File: config.mk
export PLATFORM = asap7
export DESIGN_NAME = mem_output_logic
export DESIGN_NICKNAME = d
export VERILOG_FILES = /design/src/rtl/mem_output_logic_pkg.sv /design/src/rtl/mem_output_logic_load_align.sv /design/src/rtl/mem_output_logic.sv
export SDC_FILE = /design/constraint.sdc
export NUM_CORES = 1
export LEC_CHECK = 0
export ABC_AREA = 1
export BUFFER_PORTS_ARGS = -buffer_cell BUFx3_ASAP7_75t_R
export CELL_PAD_IN_SITES_DETAIL_PLACEMENT = 0
export CELL_PAD_IN_SITES_GLOBAL_PLACEMENT = 1
export CORE_UTILIZATION = 38
export CORNER = TC
export CTS_CLUSTER_SIZE = 28
export DETAILED_ROUTE_END_ITERATION = 10
export PLACE_DENSITY = 0.87
export SETUP_SLACK_MARGIN = 20.0
export SLEW_MARGIN = 15
export SYNTH_ARGS = -nofsm -noshare
export SYNTH_HDL_FRONTEND = slang
export SYNTH_SLANG_ARGS = --single-unit
File: constraint.sdc
# times in ps, capacitances in fF
create_clock -name clk -period 460 [get_ports clk]
set_input_delay 69 -clock clk [delete_from_list [all_inputs] [get_ports clk]]
set_output_delay 69 -clock clk [all_outputs]
set_load 2 [all_outputs]
File: src/rtl/mem_output_logic_pkg.sv
// Shared memory-interface encodings, load-source and FSM types used by the
// load path (and the store path, which reuses the op/size encodings).
package mem_output_logic_pkg;

  localparam logic [1:0] MEM_DISABLE   = 2'b00;
  localparam logic [1:0] MEM_READ_SEXT = 2'b01;
  localparam logic [1:0] MEM_READ_ZEXT = 2'b10;
  localparam logic [1:0] MEM_WRITE     = 2'b11;

  localparam logic [1:0] BYTE     = 2'b00;
  localparam logic [1:0] HALFWORD = 2'b01;
  localparam logic [1:0] WORD     = 2'b10;

  localparam logic [31:0] LOAD_DEFAULT = 32'hDEAD_BEEF;

  typedef enum logic [1:0] {SRC_NONE, SRC_RAM, SRC_BUF, SRC_DIN} src_e;
  typedef enum logic [1:0] {ST_IDLE, ST_BRAM_RD, ST_DIN_WAIT} state_e;

  typedef struct packed {
    logic       sext;
    logic [1:0] size;
    logic [1:0] off;
    src_e       src;
  } req_t;

  function automatic logic is_misaligned(input logic [1:0] size, input logic [1:0] off);
    return (size == HALFWORD && off[0]) || (size == WORD && off != 2'b00) || (size == 2'b11);
  endfunction

endpackage

File: src/rtl/mem_output_logic_load_align.sv
// Picks the addressed byte lanes out of a raw memory word and extends them;
// faulting accesses return zero with fault raised.
module load_align
  import mem_output_logic_pkg::*;
(
  input  logic [31:0] raw_word,
  input  logic [1:0]  mem_size,
  input  logic [1:0]  addr_lo,
  input  logic        sext,
  output logic [31:0] load_data,
  output logic        fault
);

  logic [7:0]  byte_sel;
  logic [15:0] half_sel;

  always_comb begin
    // Byte at offset k lives in raw[31-8k -: 8].
    case (addr_lo)
      2'd0:    byte_sel = raw_word[31:24];
      2'd1:    byte_sel = raw_word[23:16];
      2'd2:    byte_sel = raw_word[15:8];
      default: byte_sel = raw_word[7:0];
    endcase
    half_sel = addr_lo[1] ? {raw_word[7:0], raw_word[15:8]}
                          : {raw_word[23:16], raw_word[31:24]};
    fault     = is_misaligned(mem_size, addr_lo);
    load_data = '0;
    if (!fault) begin
      case (mem_size)
        BYTE:     load_data = {{24{sext & byte_sel[7]}}, byte_sel};
        HALFWORD: load_data = {{16{sext & half_sel[15]}}, half_sel};
        default:  load_data = {raw_word[7:0], raw_word[15:8], raw_word[23:16], raw_word[31:24]};
      endcase
    end
  end

endmodule

File: src/rtl/mem_output_logic.sv
// Load return path: accepts loads, waits on BRAM latency or the DIN handshake,
// and emits one aligned/extended result pulse per load.
//
//   state       | meaning
//   ST_IDLE     | no load in flight waiting on a source
//   ST_BRAM_RD  | RAM/BUF load issued last cycle, data arriving now
//   ST_DIN_WAIT | DIN load pending; stalling until dinValid
module mem_output_logic
  import mem_output_logic_pkg::*;
(
  input  logic        clk,
  input  logic        reset,
  input  logic [1:0]  memOp,
  input  logic [1:0]  memSize,
  input  logic [31:0] addr,
  input  logic        enRam,
  input  logic        enBuf,
  input  logic        enDin,
  input  logic [31:0] ramDout,
  input  logic [31:0] bufDout,
  input  logic [31:0] dinData,
  input  logic        dinValid,
  output logic        dinReady,
  output logic [31:0] loadData,
  output logic        loadValid,
  output logic        misalign,
  output logic        stall
);

  state_e      state_q, state_d;
  req_t        req_q, req_d;
  logic        pipe_v_q, pipe_v_d;
  logic [31:0] load_data_q, load_data_d;
  logic        load_valid_q, load_valid_d;
  logic        misalign_q, misalign_d;

  logic        accept;
  src_e        req_src;
  logic [31:0] raw_word;
  logic [31:0] aligned;
  logic        align_fault;
  logic        out_fire;
  logic        unused_addr_hi;

  assign unused_addr_hi = ^addr[31:2];

  always_comb begin
    accept = (memOp == MEM_READ_SEXT || memOp == MEM_READ_ZEXT) && !stall;
    if (enRam)      req_src = SRC_RAM;
    else if (enBuf) req_src = SRC_BUF;
    else if (enDin) req_src = SRC_DIN;
    else            req_src = SRC_NONE;
  end

  always_ff @(posedge clk) begin
    if (reset) state_q <= ST_IDLE;
    else       state_q <= state_d;
  end

  always_comb begin
    state_d = state_q;
    case (state_q)
      ST_DIN_WAIT: if (dinValid) state_d = ST_IDLE;
      default: begin
        state_d = ST_IDLE;
        if (accept && (req_src == SRC_RAM || req_src == SRC_BUF)) state_d = ST_BRAM_RD;
        else if (accept && req_src == SRC_DIN)                      state_d = ST_DIN_WAIT;
      end
    endcase
  end

  always_comb begin
    stall    = (state_q == ST_DIN_WAIT);
    dinReady = (state_q == ST_DIN_WAIT);
  end

  // req_q is held through DIN_WAIT because stall blocks new acceptances.
  always_comb begin
    req_d    = req_q;
    pipe_v_d = 1'b0;
    if (accept) begin
      req_d.sext = (memOp == MEM_READ_SEXT);
      req_d.size = memSize;
      req_d.off  = addr[1:0];
      req_d.src  = req_src;
      pipe_v_d   = (req_src != SRC_DIN);
    end

    case (req_q.src)
      SRC_RAM: raw_word = ramDout;
      SRC_BUF: raw_word = bufDout;
      SRC_DIN: raw_word = dinData;
      default: raw_word = LOAD_DEFAULT;
    endcase

    out_fire     = pipe_v_q || (state_q == ST_DIN_WAIT && dinValid);
    load_valid_d = out_fire;
    misalign_d   = out_fire && (req_q.src != SRC_NONE) && align_fault;
    load_data_d  = load_data_q;
    if (out_fire) load_data_d = (req_q.src == SRC_NONE) ? LOAD_DEFAULT : aligned;
  end

  load_align u_load_align (
    .raw_word  (raw_word),
    .mem_size  (req_q.size),
    .addr_lo   (req_q.off),
    .sext      (req_q.sext),
    .load_data (aligned),
    .fault     (align_fault)
  );

  always_ff @(posedge clk) begin
    if (reset) begin
      req_q        <= '{sext: 1'b0, size: 2'b00, off: 2'b00, src: SRC_NONE};
      pipe_v_q     <= 1'b0;
      load_valid_q <= 1'b0;
      misalign_q   <= 1'b0;
      load_data_q  <= LOAD_DEFAULT;
    end else begin
      req_q        <= req_d;
      pipe_v_q     <= pipe_v_d;
      load_valid_q <= load_valid_d;
      misalign_q   <= misalign_d;
      load_data_q  <= load_data_d;
    end
  end

  assign loadData  = load_data_q;
  assign loadValid = load_valid_q;
  assign misalign  = misalign_q;

endmodule

File: asap7_excerpts/config.mk
# Excerpt of asap7/config.mk
# A value set with ?= is a default, which the design's own settings replace.
export DONT_USE_CELLS          = *x1p*_ASAP7* *xp*_ASAP7*
export DONT_USE_CELLS          += SDF* ICG*
export IO_PLACER_H             ?= M4
export IO_PLACER_V             ?= M5
export MIN_ROUTING_LAYER       ?= M2
export MIN_CLK_ROUTING_LAYER   ?= M4
export MAX_ROUTING_LAYER       ?= M7
File: asap7_excerpts/tech.lef
# Excerpt of asap7/lef/asap7_tech_1x_201209.lef
LAYER M1
  TYPE ROUTING ;
  DIRECTION VERTICAL ;
  PITCH 0.036 ;
  WIDTH 0.018 ;
END M1
LAYER M2
  TYPE ROUTING ;
  DIRECTION HORIZONTAL ;
  WIDTH 0.018 ;
  PITCH 0.045 0.036 ;
END M2
LAYER M3
  TYPE ROUTING ;
  DIRECTION VERTICAL ;
  PITCH 0.036 ;
  WIDTH 0.018 ;
END M3
LAYER M4
  TYPE ROUTING ;
  DIRECTION HORIZONTAL ;
  PITCH 0.048 ;
  WIDTH 0.024 ;
END M4
LAYER M5
  TYPE ROUTING ;
  DIRECTION VERTICAL ;
  PITCH 0.048 ;
  WIDTH 0.024 ;
END M5
LAYER M6
  TYPE ROUTING ;
  DIRECTION HORIZONTAL ;
  PITCH 0.064 ;
  WIDTH 0.032 ;
END M6
LAYER M7
  TYPE ROUTING ;
  DIRECTION VERTICAL ;
  PITCH 0.064 ;
  WIDTH 0.032 ;
  TYPE ROUTING ;
  DIRECTION VERTICAL ;
END M7
# Excerpt of asap7/lef/asap7sc7p5t_28_R_1x_220121a.lef
SITE asap7sc7p5t
  CLASS CORE ;
  SIZE 0.054 BY 0.270 ;
END asap7sc7p5t
File: asap7_excerpts/setRC.tcl
# Excerpt of asap7/setRC.tcl
# Resistance in kohm and capacitance in fF, per um of wire. Final timing uses extracted values instead.
set_layer_rc -layer M2 -resistance 4.62311E-02 -capacitance 1.84542E-01
set_layer_rc -layer M3 -resistance 3.63251E-02 -capacitance 1.53955E-01
set_layer_rc -layer M4 -resistance 2.03083E-02 -capacitance 1.89434E-01
set_layer_rc -layer M5 -resistance 1.93005E-02 -capacitance 1.71593E-01
set_layer_rc -layer M6 -resistance 1.18619E-02 -capacitance 1.76146E-01
set_layer_rc -layer M7 -resistance 1.25311E-02 -capacitance 1.47030E-01
set_wire_rc -signal -resistance 3.23151E-02 -capacitance 1.73323E-01
set_wire_rc -clock -resistance 5.13971E-02 -capacitance 1.44549E-01
File: asap7_excerpts/cells.lib
/* Excerpt of the cell library that the flow read, with its values unchanged. Cells: for some kinds
   of gate, the type with the most instances after synthesis of the first run. It also covers part
   of the worst setup path after layout of the first run. Some of that path's arcs have their delay
   table, in full. Where several tables fit an arc's edges, the slowest sets its delay; tables that
   set no delay on this path are left out. All files have the units and conditions of the first.
   Other cells, attributes and tables are omitted. */
/* asap7/lib/NLDM/asap7sc7p5t_INVBUF_RVT_TT_nldm_220122.lib.gz */
library (asap7sc7p5t_INVBUF_RVT_TT_nldm_211120) {
  delay_model : table_lookup;
  capacitive_load_unit (1,ff);
  leakage_power_unit : "1pW";
  time_unit : "1ps";
  voltage_unit : "1V";
  nom_temperature : 25;
  nom_voltage : 0.7;
  operating_conditions (PVT_0P7V_25C) {
    process : 1;
    temperature : 25;
    voltage : 0.7;
  }
  lu_table_template (delay_template_7x7_x1) {
    variable_1 : input_net_transition;
    variable_2 : total_output_net_capacitance;
  }
  cell (INVx1_ASAP7_75t_R) {
    area : 0.04374;
    leakage_power () {
      value : 51.1588;
    }
    pin (Y) {
      direction : output;
      function : "!A";
      max_capacitance : 46.08;
    }
    pin (A) {
      direction : input;
      capacitance : 0.619928;
    }
  }
  cell (INVx2_ASAP7_75t_R) {
    area : 0.05832;
    pin (Y) {
      direction : output;
      function : "!A";
      max_capacitance : 92.16;
      timing () {
        related_pin : "A";
        timing_sense : negative_unate;
        timing_type : combinational;
        cell_fall (delay_template_7x7_x1) {
          index_1 ("5, 10, 20, 40, 80, 160, 320");
          index_2 ("1.44, 2.88, 5.76, 11.52, 23.04, 46.08, 92.16");
          values ( \
            "5.72438, 8.12161, 12.8499, 22.1735, 40.862, 78.2716, 153.012", \
            "7.30973, 9.83937, 14.5092, 23.8839, 42.5137, 79.938, 154.639", \
            "9.59509, 12.9774, 18.1067, 27.4291, 46.1422, 83.5147, 158.124", \
            "12.5998, 17.2747, 24.2315, 34.7631, 53.3924, 90.5851, 165.239", \
            "16.4394, 22.9061, 32.6405, 46.77, 67.9027, 104.956, 179.416", \
            "21.1929, 30.1373, 43.4081, 62.7872, 91.71, 134.283, 208.809", \
            "26.7563, 38.9331, 57.5861, 84.5454, 124.127, 182.486, 267.653" \
          );
        }
      }
    }
    pin (A) {
      direction : input;
      capacitance : 1.19281;
    }
  }
}
/* asap7/lib/NLDM/asap7sc7p5t_OA_RVT_TT_nldm_211120.lib.gz */
library (asap7sc7p5t_OA_RVT_TT_nldm_211120) {
  lu_table_template (delay_template_7x7_x1) {
    variable_1 : input_net_transition;
    variable_2 : total_output_net_capacitance;
  }
  cell (OA21x2_ASAP7_75t_R) {
    area : 0.10206;
    pin (Y) {
      direction : output;
      function : "(A1 * B) + (A2 * B)";
      max_capacitance : 92.16;
      timing () {
        related_pin : "B";
        timing_sense : positive_unate;
        timing_type : combinational;
        when : "(A1 * !A2)";
        cell_fall (delay_template_7x7_x1) {
          index_1 ("5, 10, 20, 40, 80, 160, 320");
          index_2 ("1.44, 2.88, 5.76, 11.52, 23.04, 46.08, 92.16");
          values ( \
            "16.9089, 19.8966, 25.0504, 34.6623, 53.4749, 90.9577, 165.795", \
            "18.7101, 21.695, 26.8477, 36.534, 55.3382, 92.8392, 167.642", \
            "22.3075, 25.2924, 30.4652, 40.0904, 58.9273, 96.4172, 171.268", \
            "28.3945, 31.4929, 36.7573, 46.3906, 65.257, 102.726, 177.593", \
            "36.7889, 40.1235, 45.6043, 55.4034, 74.2957, 111.751, 186.578", \
            "48.1863, 51.918, 57.7729, 67.7989, 86.6876, 124.128, 198.964", \
            "63.6884, 67.9923, 74.4557, 84.8882, 103.901, 141.344, 216.153" \
          );
        }
      }
    }
    pin (A1) {
      direction : input;
      capacitance : 0.554684;
    }
    pin (A2) {
      direction : input;
      capacitance : 0.584891;
    }
    pin (B) {
      direction : input;
      capacitance : 0.572654;
    }
  }
  cell (OAI21x1_ASAP7_75t_R) {
    area : 0.11664;
    leakage_power () {
      value : 140.085;
    }
    pin (Y) {
      direction : output;
      function : "(!A1 * !A2) + (!B)";
      max_capacitance : 46.08;
    }
    pin (A1) {
      direction : input;
      capacitance : 1.1124;
    }
    pin (A2) {
      direction : input;
      capacitance : 0.952497;
    }
    pin (B) {
      direction : input;
      capacitance : 1.25069;
    }
  }
}
/* asap7/lib/NLDM/asap7sc7p5t_SEQ_RVT_TT_nldm_220123.lib */
library (asap7sc7p5t_SEQ_RVT_TT_nldm_220123) {
  cell (DFFHQNx1_ASAP7_75t_R) {
    area : 0.2916;
    leakage_power () {
      value : 229.737;
    }
    pin (QN) {
      direction : output;
      function : "IQN";
      max_capacitance : 46.08;
    }
    pin (CLK) {
      direction : input;
      capacitance : 0.474736;
    }
    pin (D) {
      direction : input;
      capacitance : 0.558822;
    }
    ff (IQN,IQNN) {
      clocked_on : "CLK";
      next_state : "!D";
    }
  }
}
/* asap7/lib/NLDM/asap7sc7p5t_SIMPLE_RVT_TT_nldm_211120.lib.gz */
library (asap7sc7p5t_SIMPLE_RVT_TT_nldm_211120) {
  lu_table_template (delay_template_7x7_x1) {
    variable_1 : input_net_transition;
    variable_2 : total_output_net_capacitance;
  }
  cell (NAND2x1_ASAP7_75t_R) {
    area : 0.08748;
    leakage_power () {
      value : 91.2355;
    }
    pin (Y) {
      direction : output;
      function : "(!A) + (!B)";
      max_capacitance : 46.08;
    }
    pin (A) {
      direction : input;
      capacitance : 0.990183;
    }
    pin (B) {
      direction : input;
      capacitance : 0.990331;
    }
  }
  cell (NOR2x2_ASAP7_75t_R) {
    area : 0.1458;
    pin (Y) {
      direction : output;
      function : "(!A * !B)";
      max_capacitance : 92.16;
      timing () {
        related_pin : "B";
        timing_sense : negative_unate;
        timing_type : combinational;
        cell_rise (delay_template_7x7_x1) {
          index_1 ("5, 10, 20, 40, 80, 160, 320");
          index_2 ("1.44, 2.88, 5.76, 11.52, 23.04, 46.08, 92.16");
          values ( \
            "8.34589, 11.2507, 17.0118, 28.2723, 50.7796, 95.738, 185.601", \
            "9.89096, 12.8734, 18.6496, 29.9308, 52.5435, 97.4514, 187.264", \
            "12.4282, 16.01, 21.7877, 33.1574, 55.6265, 100.49, 190.381", \
            "15.8227, 20.4957, 27.949, 39.6375, 62.1807, 107.256, 196.874", \
            "20.1114, 26.5314, 36.6688, 52.0416, 75.9927, 120.925, 210.315", \
            "25.5267, 34.1195, 47.5992, 68.4126, 100.217, 147.987, 238.288", \
            "32.1251, 43.3743, 61.5303, 89.5269, 132.023, 196.224, 293.337" \
          );
        }
      }
    }
    pin (A) {
      direction : input;
      capacitance : 1.93079;
    }
    pin (B) {
      direction : input;
      capacitance : 2.05083;
    }
  }
}
# After elaboration in Yosys (flattened, before gate mapping)
# Index checks and enable logic that the tools add are counted.
# op_classes
eq_ne,16
n_mux,13
n_bitwise,3
n_reduce_logical,20
# ops
cell,count
32-bit case mux with 3 select lines,1
32-bit 2-to-1 mux,2
32-bit case mux with 2 select lines,1
8-bit case mux with 3 select lines,1
"2-bit == test, second input constant",9
16-bit 2-to-1 mux,1
2-bit 2-to-1 mux,7
"2-bit by 1-bit == test with 1-bit output, second input constant",5
1-bit logical AND,8
2-bit logical NOT,3
1-bit logical OR,5
"2-bit != test, second input constant",2
2-bit nonzero test,2
1-bit bitwise AND,2
2-bit OR reduction,1
1-bit logical NOT,1
1-bit NOT,1
# totals
register_bits,44
input_bits,138
output_inout_bits,36
wordCells,61

# Longest topological paths before layout
# Gate-level depths: netlist of the first run.
# depth
word_depth,8
depth_mapped,11
depth_no_buf,10

# Hierarchy
# A second synthesis of the first run with hierarchy kept.
# unflattened
hier_cells,581
hier_area_um2,63.277
# by_module_without_submodules
mod,n_inst,cells_per_inst,area_each_um2,seq_area_each_um2
mem_output_logic,1,428,48.201,12.830
load_align,1,153,15.076,0.000

# Least setup slack after synthesis of the first run
# Ideal clock, no wire load.
# synth_timing
kind,reg-to-reg
from,register req_q[0] (netlist bit)
to,register load_data_q[27] (netlist: loadData[27])
setup_time_ps,20.9
t_arrival_ps,311.8
t_required_ps,439.1
setup_slack_ps,127.4
stages_incl_launch_ff,11
path_buffers,1
period_less_slack_ps,332.6
path_cell_list,DFFHQNx1 INVx2 NAND2x1 OAI21x1 OAI21x1 NAND2x1 OAI21x1 AOI21x1 BUFx12f NOR2x1 OAI21x1
# synth_between
elab_chain_len,7
elab_cells_between_ends,12
cone_classes,eq/ne: 3; mux: 6; bitwise: 2; reduce/logical: 1
# synth_rtl
item,line_no,text
start: declaration,mem_output_logic.sv:31,"req_t req_q, req_d;"
start signal: assignment,mem_output_logic.sv:114,"req_q <= '{sext: 1'b0, size: 2'b00, off: 2'b00, src: SRC_NONE};"
start signal: assignment,mem_output_logic.sv:120,req_q <= req_d;
2-bit == test or 2-bit by 1-bit == test with 1-bit output (tied branches),mem_output_logic.sv:89,case (req_q.src)
32-bit case mux with 3 select lines,mem_output_logic.sv:89,
8-bit case mux with 3 select lines or 16-bit 2-to-1 mux (tied branches),"mem_output_logic_load_align.sv:19, mem_output_logic_load_align.sv:25",
1-bit bitwise AND (on tied branches),"mem_output_logic_load_align.sv:31, mem_output_logic_load_align.sv:32",
32-bit case mux with 2 select lines,mem_output_logic_load_align.sv:30,case (mem_size)
32-bit 2-to-1 mux,mem_output_logic_load_align.sv:29,if (!fault) begin
32-bit 2-to-1 mux *,mem_output_logic.sv:100,if (out_fire) load_data_d = (req_q.src == SRC_NONE) ? LOAD_DEFAULT : aligned;
end signal: assignment,mem_output_logic.sv:124,load_data_q <= load_data_d;
end: declaration,mem_output_logic.sv:33,"logic [31:0] load_data_q, load_data_d;"
# Mark *: on every way between the ends. The rest lies on a longest branch, timed or not.
# A chain may end at the register's enable or synchronous reset.

# Worst setup path in the final report of the first run
# layout_timing
from,register req_q[5] (netlist bit)
to,register load_data_q[23] (netlist: loadData[23])
# layout_between
elab_chain_len,6
elab_cells_between_ends,11
cone_classes,eq/ne: 3; mux: 3; reduce/logical: 5
# layout_rtl
item,line_no,text
2-bit by 1-bit == test with 1-bit output or 2-bit == test (tied branches),"mem_output_logic_pkg.sv:27, mem_output_logic_load_align.sv:30",
1-bit logical AND,mem_output_logic_pkg.sv:27,return (size == HALFWORD && off[0]) || (size == WORD && off != 2'b00) || (size == 2'b11);
1-bit logical OR (2 in series),mem_output_logic_pkg.sv:27,
32-bit 2-to-1 mux *,mem_output_logic_load_align.sv:29,
32-bit 2-to-1 mux *,mem_output_logic.sv:100,
# Marks and branches as above.

# The excerpt's cells in the synthesized netlist of the first run
# synth_cells_by_type
cell_type,count,total_area_um2
OAI21x1,96,11.197
INVx1,73,3.193
OA21x2,46,4.695
NAND2x1,46,4.024
DFFHQNx1,44,12.830
NOR2x2,6,0.875
INVx2,4,0.233
types not in the excerpt (23),217,21.768
all cells,532,58.816

# Cell delays on the worst setup path of the routed design of the first run
# Extracted parasitics: loads include the wires, and delays are computed at the effective capacitance, not at the whole load.
# layout_launch
kind,reg-to-reg
launch_clk_at_ps,57.6
# layout_path_arcs
cell_type,arc,edge_in_out,input_wire_delay_ps,input_transition_ps,fanout,load_cap_fF,cell_delay_ps,out_arrival_ps
DFFHQNx1,CLK -> QN,rise -> rise,0.0,26.0,7,7.98,88.4,146.0
INVx2,A -> Y,rise -> fall,0.7,82.3,10,8.77,40.0,186.7
OA21x2,B -> Y,fall -> fall,0.7,50.6,1,0.65,28.9,216.3
AO21x1,B -> Y,fall -> fall,0.0,10.1,9,11.69,58.8,275.1
AND2x2,B -> Y,fall -> fall,0.6,87.6,1,2.13,42.7,318.4
NOR2x2,B -> Y,fall -> rise,0.2,15.1,7,8.99,26.3,344.9
INVx1,A -> Y,rise -> fall,0.6,55.8,12,15.02,69.5,415.0
OAI21x1,A1 -> Y,fall -> rise,1.2,113.6,1,0.63,28.4,444.6
# layout_path_end
t_arrival_ps,444.6
t_required_ps,501.2
setup_slack_ps,56.6

==> results of run 1 <==
-- power groups by stage --
stage / Sequential [mW] / Combinational (mW) / Clock (mW)
detailed placement: 0.133 / 0.166 / 0
finish: 0.128 / 0.167 / 0.0696
global route: 0.129 / 0.175 / 0.0735
CTS: 0.128 / 0.167 / 0.0706
floorplan: 0.131 / 0.126 / 0
global placement: 0.133 / 0.165 / 0
-- critical path: cells and delay by family (launching register included) --
| family | cells | cell delay (ps) |
|---|---|---|
| flip-flops | 1 | 88 |
| buffers and inverters | 2 | 110 |
| AO/OA/AOI/OAI | 3 | 116 |
| AND/OR/NAND/NOR | 2 | 69 |
-- cells in the final DEF (no fill, tap or decap), types with 2 or more instances in the layout --
master / synthesis / final
BUFx3: 3 / 155
OAI21x1: 96 / 96
INVx1: 73 / 73
NAND2x1: 46 / 46
OA21x2: 46 / 46
NOR2x1: 44 / 44
DFFHQNx1: 44 / 43
AOI21x1: 38 / 38
AO21x1: 31 / 31
AND2x2: 23 / 23
AND3x1: 18 / 18
AO22x1: 7 / 7
NOR2x2: 6 / 6
BUFx4: 0 / 5
INVx2: 4 / 4
AND2x4: 4 / 4
AOI22x1: 3 / 3
NAND3x1: 3 / 3
AOI221x1: 2 / 2
OAI22x1: 2 / 2
OR3x1: 2 / 2
BUFx2: 24 / 2
-- path summary, 6_finish.rpt --
path,startpoint,to,slack [ps],depth (start not counted)
max,req_q[5],loadData[23],57,7
min,addr[0],req_q[2],27,2
max reg2reg,req_q[5],loadData[23],57,7
min reg2reg,loadData[18],loadData[18],67,2
-- flip-flops by register name (all words and copies together), names as in the netlist --
register   cells
pipe_v_q       1
req_q          7
misalign       1
state_q        2
loadData      32
loadValid      1
-- through the flow --
stage / hold slack, ps / instance area (µm²) / setup slack (ps)
floorplan: 66.1 / 58.8 / 127
global placement: 67.8 / 72.1 / 65.3
detailed placement: 67.8 / 72.1 / 62.5
CTS: 26.8 / 72.9 / 58.2
global route: 25.3 / 72.9 / 40.5
finish: 26.6 / 72.9 / 56.6
-- cell usage after synthesis --
| library cell | n | area share (%) |
|---|---|---|
| OAI21x1 | 96 | 19 |
| INVx1 | 73 | 5.4 |
| NAND2x1 | 46 | 6.8 |
| OA21x2 | 46 | 8.0 |
| DFFHQNx1 | 44 | 22 |
| NOR2x1 | 44 | 6.5 |
| AOI21x1 | 38 | 7.5 |
| AO21x1 | 31 | 4.6 |
| BUFx2 | 24 | 3.0 |
| AND2x2 | 23 | 3.4 |
| AND3x1 | 18 | 2.7 |
| AO22x1 | 7 | 1.6 |
| NOR2x2 | 6 | 1.5 |
| AND2x4 | 4 | 0.99 |
| BUFx6f | 4 | 0.99 |
| INVx2 | 4 | 0.40 |
| AOI22x1 | 3 | 0.74 |
| BUFx3 | 3 | 0.45 |
| NAND3x1 | 3 | 0.82 |
| AOI221x1 | 2 | 0.69 |
| BUFx4f | 2 | 0.40 |
| OAI22x1 | 2 | 0.50 |
| OR3x1 | 2 | 0.30 |
| AO221x1 | 1 | 0.25 |
| AO32x1 | 1 | 0.20 |
| AOI211x1 | 1 | 0.30 |
| BUFx12f | 1 | 0.45 |
| NOR3x1 | 1 | 0.27 |
| OA211x2 | 1 | 0.20 |
| OR2x2 | 1 | 0.15 |
-- routing by layer --
| layer | vias to the layer above | part of all wire (%) | routed length, µm | GRT usage [%] |
|---|---|---|---|---|
| M1 | 2017 | - | - | - |
| M3 | 319 | 43 | 679 | 16.4 |
| M7 | - | 0 | 0 | 0 |
| M6 | 0 | 0 | 0 | 0 |
| M5 | 0 | 4.4 | 69 | 2.99 |
| M2 | 2629 | 40 | 625 | 22.1 |
| M4 | 68 | 12 | 195 | 3.83 |
-- logic make-up (layout without fill, tap and decap cells) --
| kind of cell | Yosys count | count (layout) | share of synthesized area, % |
|---|---|---|---|
| AO/OA/AOI/OAI | 229 | 229 | 43.6 |
| AND/OR/NAND/NOR | 148 | 148 | 23.5 |
| buffers and inverters | 111 | 241 | 11.1 |
| flip-flops | 44 | 44 | 21.8 |
-- final cells by class --
cell class / instances / area (µm²) / share of cell area [%]
Inverter: 77 / 3.43 / 4.70
Timing Repair Buffer: 156 / 13.7 / 18.8
Multi-Input combinational cell: 377 / 39.5 / 54.1
Tap cell: 90 / 2.62 / 3.60
Sequential cell: 44 / 12.8 / 17.6
Clock buffer: 8 / 0.860 / 1.18
==> flow_summary.ini, run 1 <==
[final_layout]
drive_gt1_share_pct = 37.8
final_cells = 752
final_nets = 799
filler_cell_count = 815
antenna_cells = 0
final_util_pct = 48.5
area_delta_synth_final_pct = 24.0

[worst_setup_path]
cp.arrival_ps = 445
worstSetupPathType = reg2reg
start_kind = register
cp_slowest_stage_delay_ps = 88
path_cells = INVx2, OA21x2, AO21x1, AND2x2, NOR2x2, INVx1, OAI21x1
cp_max_fo = 12
crit_required_ps = 501
crit_path_end_kind = register
crit_path_top_delay_cell = DFFHQNx1

[drt]
postRouteWirelength_mm = 1.57
vias = 5033
drc = 0
vias_per_cell = 6.69
firstDrtPassIters = 4
ant_nets = 0
dr.first_iter.drc_count = 80
wl_per_cell_um = 2.09

[power]
power_mw = 0.364
p_int_mw = 0.229
vdd_ir_drop_max_mv = 1.56
p_clk_share_pct = 19.1
pwr-share-comb_pct = 45.7
p_leak_nw = 68.4
power_per_cell_area_mw_per_mm2 = 5000
p_sw_share_pct = 37.0
switchingPower_mw = 0.135
pwr-share-seq_pct = 35.2

[timing]
rsz0062_at_grt = false
hold_violations = 0
slew_viol_final = 0
worstMarginPinSlew_ps = 197
max_freq_mhz = 2480
relSlewSlack_pct = 38.3
fin_skew_ps = 4.92
setup_tns_ps = 0
setup_viol = 0
finalCritPeriodShare_pct = 87.7
period_minus_slack_ps = 403

[global_routing]
overflow = 0
grt_pass1_vias = 4901
grt_pass1_wl_mm = 2.46
grt_usage_pct = 9.24
grt_max_degree = 30

[place]
port-buffer-count = 143
dpl.hpwl_mm = 1.30
dp_cells = 744
gp_congestion = 0.591

[clocking]
cts_tree = built
clk_latency_ps = 58
cts_htree_levels = 2
cts_root_buf = BUFx4
cts.sinks = 44
postCtsSetupBuffers = 0
cts_buffers = 5
clockBufferDepth = 2
postCtsHoldBufs = 0
post_cts_resized = 0
path_clk_slew_ps = 26

[floorplanning]
fp.coreArea_um2 = 150
die_w_um = 14.4
die_area_um2 = 209
die_h_um = 14.4
ioPinCount = 174
rows = 45
initial_core_util_pct = 39.1

[synthesis]
netlist_area_um2 = 58.8
synthCells = 532
yosysWarnings = 1
avgSynthCellArea_um2 = 0.111
post_synth_num_cell_types = 30
synthesis.nets = 670
ys_seq_area_share_pct = 21.8
synth-seq-cells = 44

[outcome]
status = finished, final reports clean

[flow_run]
maxCapViolCount = 0

[worst_hold_path]
hold_class = in2reg
Power figures use the tool's default switching activity.
==> run 2, diff against run 1 <==
--- a/config.mk
+++ b/config.mk
@@ -5,7 +5,6 @@
 export SDC_FILE = /design/constraint.sdc
 export NUM_CORES = 1
 export LEC_CHECK = 0
-export ABC_AREA = 1
 export BUFFER_PORTS_ARGS = -buffer_cell BUFx3_ASAP7_75t_R
 export CELL_PAD_IN_SITES_DETAIL_PLACEMENT = 0
 export CELL_PAD_IN_SITES_GLOBAL_PLACEMENT = 1
==> flow_summary.ini, run 2 <==
[synthesis]
post_synth_num_cell_types = 36
synthArstFlopShare_pct = 0
yosys-top-cells-count = 57 x INVx1, 49 x AO21x1, 44 x DFFHQNx1
synth-seq-cells = 44
avgSynthCellArea_um2 = 0.117
synth.area.top_cells = DFFHQNx1 23%, AO21x1 7.5%, OA211x2 7.2%
yosysTopAreaCellShare_pct = 22.6
ys_seq_area_share_pct = 22.6
yosysMostFrequentCell = INVx1
yosysWarnings = 1
synthCells = 486
synthesis.nets = 624
ys.flop_type = DFFHQNx1
synth_area_leader_cell = DFFHQNx1
netlist_area_um2 = 56.8

[drt]
wl_m3_um = 737
ant_nets = 0
firstDrtPassIters = 3
postRouteWirelength_mm = 1.61
vias = 5144
vias_per_cell = 7.41
wl_m2_um = 598
dr.first_iter.drc_count = 66
wl_per_cell_um = 2.32
drc = 0
m4_length_um = 193

[floorplanning]
die_area_um2 = 202
fp.coreArea_um2 = 144
rows = 44
die_w_um = 14.2
ioPinCount = 174
die_h_um = 14.2
initial_core_util_pct = 39.4

[power]
power_mw = 0.428
power_per_cell_area_mw_per_mm2 = 6050
pwr-share-comb_pct = 47.2
p_int_mw = 0.281
p_sw_share_pct = 34.3
p_clk_share_pct = 21.4
vdd_ir_drop_max_mv = 1.93
pwr-share-seq_pct = 31.4
switchingPower_mw = 0.147
p_leak_nw = 63.7

[worst_setup_path]
cp_max_fo = 21
r2r_cells = 6
crit_required_ps = 504
crit_path_top_delay_cell = INVx1
cp.arrival_ps = 442
cp_slowest_stage_delay_ps = 88
rrSetupSlack_ps = 62
worstSetupPathType = reg2reg
crit_path_end_kind = register
path_cells = INVx1, OA21x2, AO32x1, NAND3x1, OA211x2, OAI22x1
start_kind = register

[place]
gp_congestion = 0.587
dpl-instance-area_um2 = 69.5
port-buffer-count = 143
dpl.hpwl_mm = 1.29
dp_slack_ps = 73.3

[clocking]
post_cts_resized = 0
path_clk_slew_ps = 27
cts_buffers = 5
cts_root_buf = BUFx4
postCtsHoldBufs = 0
postCtsSetupBuffers = 0
cts_htree_levels = 2
clk_latency_ps = 58
cts.sinks = 44
clockBufferDepth = 2
cts_tree = built

[final_layout]
antenna_cells = 0
area_delta_synth_final_pct = 24.6
final_common_cell = BUFx3
largest_reg_flops = 32
finish.instance_area_um2 = 70.8
filler_cell_count = 803
layout_common_cells = 151 x BUFx3, 57 x INVx1, 49 x AO21x1, 43 x DFFHQNx1, 42 x AND2x2
drive_gt1_share_pct = 50.8
final_nets = 743

[timing]
setup_tns_ps = 0
worstMarginPinSlew_ps = 178
slew_viol_final = 0
setup_slack_ps = 62.4
fin_skew_ps = 3.42
period_minus_slack_ps = 398
relSlewSlack_pct = 44.3
rsz0062_at_grt = false
whs_ps = 31.8
hold_violations = 0
max_freq_mhz = 2510
finalCritPeriodShare_pct = 86.4
setup_viol = 0

[global_routing]
grt_pass1_vias = 4879
grt_pass1_wl_mm = 2.43
overflow = 0
grt_usage_pct = 9.66
grt_max_degree = 57

[flow_run]
maxCapViolCount = 0

[worst_hold_path]
hold_class = in2reg
hold_depth = 2

[outcome]
status = finished, final reports clean
[run 2: metrics by stage]
stage	utilization [%]	instances
floorplan	-	486
global placement	48.2	686
detailed placement	48.2	686
CTS	49.0	694
global route	49.0	694
finish	49.0	694
[run 2: cell families (layout without fill, tap and decap cells)]
family	Yosys count	count (layout)	share of synthesized area [%]
flip-flops	44	44	22.6
XOR/XNOR	2	2	0.565
AO/OA/AOI/OAI	212	212	46.0
AND/OR/NAND/NOR	130	130	20.7
buffers and inverters	98	218	10.1
[run 2: power by group through the flow]
stage,clock (mW),sequential [mW],combinational [mW]
2_1_floorplan,0,0.136,0.157
3_3_place_gp,0,0.139,0.199
3_5_place_dp,0,0.139,0.201
4_1_cts,0.0921,0.134,0.201
5_1_grt,0.0943,0.135,0.210
6_report,0.0915,0.134,0.202
[run 2: final cells by class]
type,count,area [µm²],share of cell area [%]
inverter,58,2.55,3.61
timing repair buffer,152,13.4,18.9
tap,88,2.57,3.63
multi-input combinational,344,38.2,54.0
clock buffer,7,1.15,1.63
sequential,44,12.8,18.2
clock inverter,1,0.0729,0.103
[run 2: final timing paths]
check,startpoint,endpoint
worst max register to register,req_q[0],loadData[22]
worst min-delay path,enRam,state_q[0]
worst min register to register,loadData[17],loadData[17]
worst max-delay path,req_q[0],loadData[22]
[run 2: metal layers]
layer,up-vias,share of wire [%],GRT usage [%]
M1,1990,-,-
M2,2718,37,21.4
M6,0,0,0
M4,78,12,3.31
M5,0,5.1,3.64
M7,-,0,0
M3,358,46,18.7
[run 2: worst max-delay path, delay by kind of cell (launching register included)]
| family | cells | cell delay, ps |
|---|---|---|
| DFF | 1 | 77 |
| buffers and inverters | 1 | 88 |
| and+or+nand+nor | 1 | 44 |
| AOI/OAI and AO/OA | 4 | 166 |
==> run 3, diff against run 2 <==
--- a/config.mk
+++ b/config.mk
@@ -13,6 +13,7 @@
 export CTS_CLUSTER_SIZE = 28
 export DETAILED_ROUTE_END_ITERATION = 10
 export PLACE_DENSITY = 0.87
+export RECOVER_POWER = 100
 export SETUP_SLACK_MARGIN = 20.0
 export SLEW_MARGIN = 15
 export SYNTH_ARGS = -nofsm -noshare
==> flow_summary.ini, run 3 (synthesized netlist as in run 2, its figures left out) <==
[outcome]
status = finished, final reports clean

[clocking]
cts_buffers = 5
cts_tree = built
clockBufferDepth = 2
clk_latency_ps = 58
postCtsHoldBufs = 0
cts_htree_levels = 2
path_clk_slew_ps = 27
post_cts_resized = 0
cts_root_buf = BUFx4
postCtsSetupBuffers = 0
cts.sinks = 44

[place]
dpl.hpwl_mm = 1.29
gp_congestion = 0.587
port-buffer-count = 143
dp_slack_ps = 73.3

[worst_setup_path]
crit_required_ps = 504
cp.arrival_ps = 454
start_kind = register
r2r_cells = 7
crit_buf_inv = 1
crit_path_end_kind = register
crit_family = compound AO/OA/AOI/OAI gates
worstSetupPathType = reg2reg
cp_slowest_stage_delay_ps = 78
path_depth = 7
path_cells = BUFx2, AND2x2, AO211x2, AO32x1, NAND3x1, OA211x2, OAI22x1
cp_max_fo = 56
crit_path_top_delay_cell = BUFx2

[timing]
fin_skew_ps = 3.43
rsz0062_at_grt = false
setup_tns_ps = 0
setup_viol = 0
period_minus_slack_ps = 410
relSlewSlack_pct = 29.0
hold_violations = 0
slew_viol_final = 0
finalCritPeriodShare_pct = 89.1
max_freq_mhz = 2440
setup_slack_ps = 49.9
worstMarginPinSlew_ps = 227

[drt]
vias_per_cell = 7.32
firstDrtPassIters = 4
wl_per_cell_um = 2.31
vias = 5080
ant_nets = 0
dr.first_iter.drc_count = 94
postRouteWirelength_mm = 1.60
drc = 0

[final_layout]
multiInputGateArea_um2 = 38.2
layout_common_cells = 113 x BUFx3, 57 x INVx1, 49 x AO21x1, 43 x DFFHQNx1, 42 x AND2x2
drive_gt1_share_pct = 50.8
area.sequential_um2 = 12.8
final_common_cell = BUFx3
largest_reg_flops = 32
final_util_pct = 48.6
final_nets = 743
antenna_cells = 0
filler_cell_count = 813
area_delta_synth_final_pct = 23.6

[floorplanning]
rows = 44
die_w_um = 14.2
initial_core_util_pct = 39.4
ioPinCount = 174
fp.coreArea_um2 = 144
die_h_um = 14.2
die_area_um2 = 202

[power]
p_leak_nw = 61.5
power_per_cell_area_mw_per_mm2 = 6060
vdd_ir_drop_max_mv = 1.92

[global_routing]
grt_pass1_wl_mm = 2.43
grt_pass1_vias = 4879
overflow = 0
grt_max_degree = 57
grt_usage_pct = 9.66

[worst_hold_path]
hold_class = in2reg
hold_depth = 2

[flow_run]
maxCapViolCount = 0
run 3: layout make-up:
class | count | share of cell area, %
Timing Repair Buffer | 152 | 18.2
Clock buffer | 7 | 1.64
Sequential cell | 44 | 18.3
Multi-Input combinational cell | 344 | 54.4
Inverter | 58 | 3.63
Clock inverter | 1 | 0.104
Tap cell | 88 | 3.65
run 3: final timing paths:
kind | start | to | slack [ps]
max | req_q[1] | loadData[22] | 50
min | enRam | state_q[0] | 32
max reg2reg | req_q[1] | loadData[22] | 50
min reg2reg | loadData[17] | loadData[17] | 52
run 3: per-stage QoR:
| step | instances | hold WS [ps] | power, mW | area (µm²) |
|---|---|---|---|---|
| 3_5_place_dp | 686 | 52.6 | 0.340 | 69.5 |
| 2_1_floorplan | 486 | 50.6 | 0.293 | 56.8 |
| 3_3_place_gp | 686 | 52.3 | 0.338 | 69.5 |
| 6_report | 694 | 32.1 | 0.425 | 70.2 |
| 4_1_cts | 694 | 30.9 | 0.428 | 70.8 |
| 5_1_grt | 694 | 30.2 | 0.437 | 70.2 |
run 3: per-layer routing:
metal | share of wire, % | wire, µm | GRT usage [%]
M5 | 5.1 | 82 | 3.64
M2 | 37 | 590 | 21.4
M3 | 46 | 732 | 18.7
M6 | 0 | 0 | 0
M7 | 0 | 0 | 0
M4 | 12 | 198 | 3.31
run 3: report_power, final:
| part | total, mW | internal (mW) | leakage, nW | switching, mW |
|---|---|---|---|---|
| clock | 0.0915 | 0.0513 | 1.70 | 0.0402 |
| combinational | 0.199 | 0.101 | 50.0 | 0.0983 |
| sequential | 0.134 | 0.126 | 9.76 | 0.00805 |
| total | 0.425 | 0.279 | 61.5 | 0.146 |
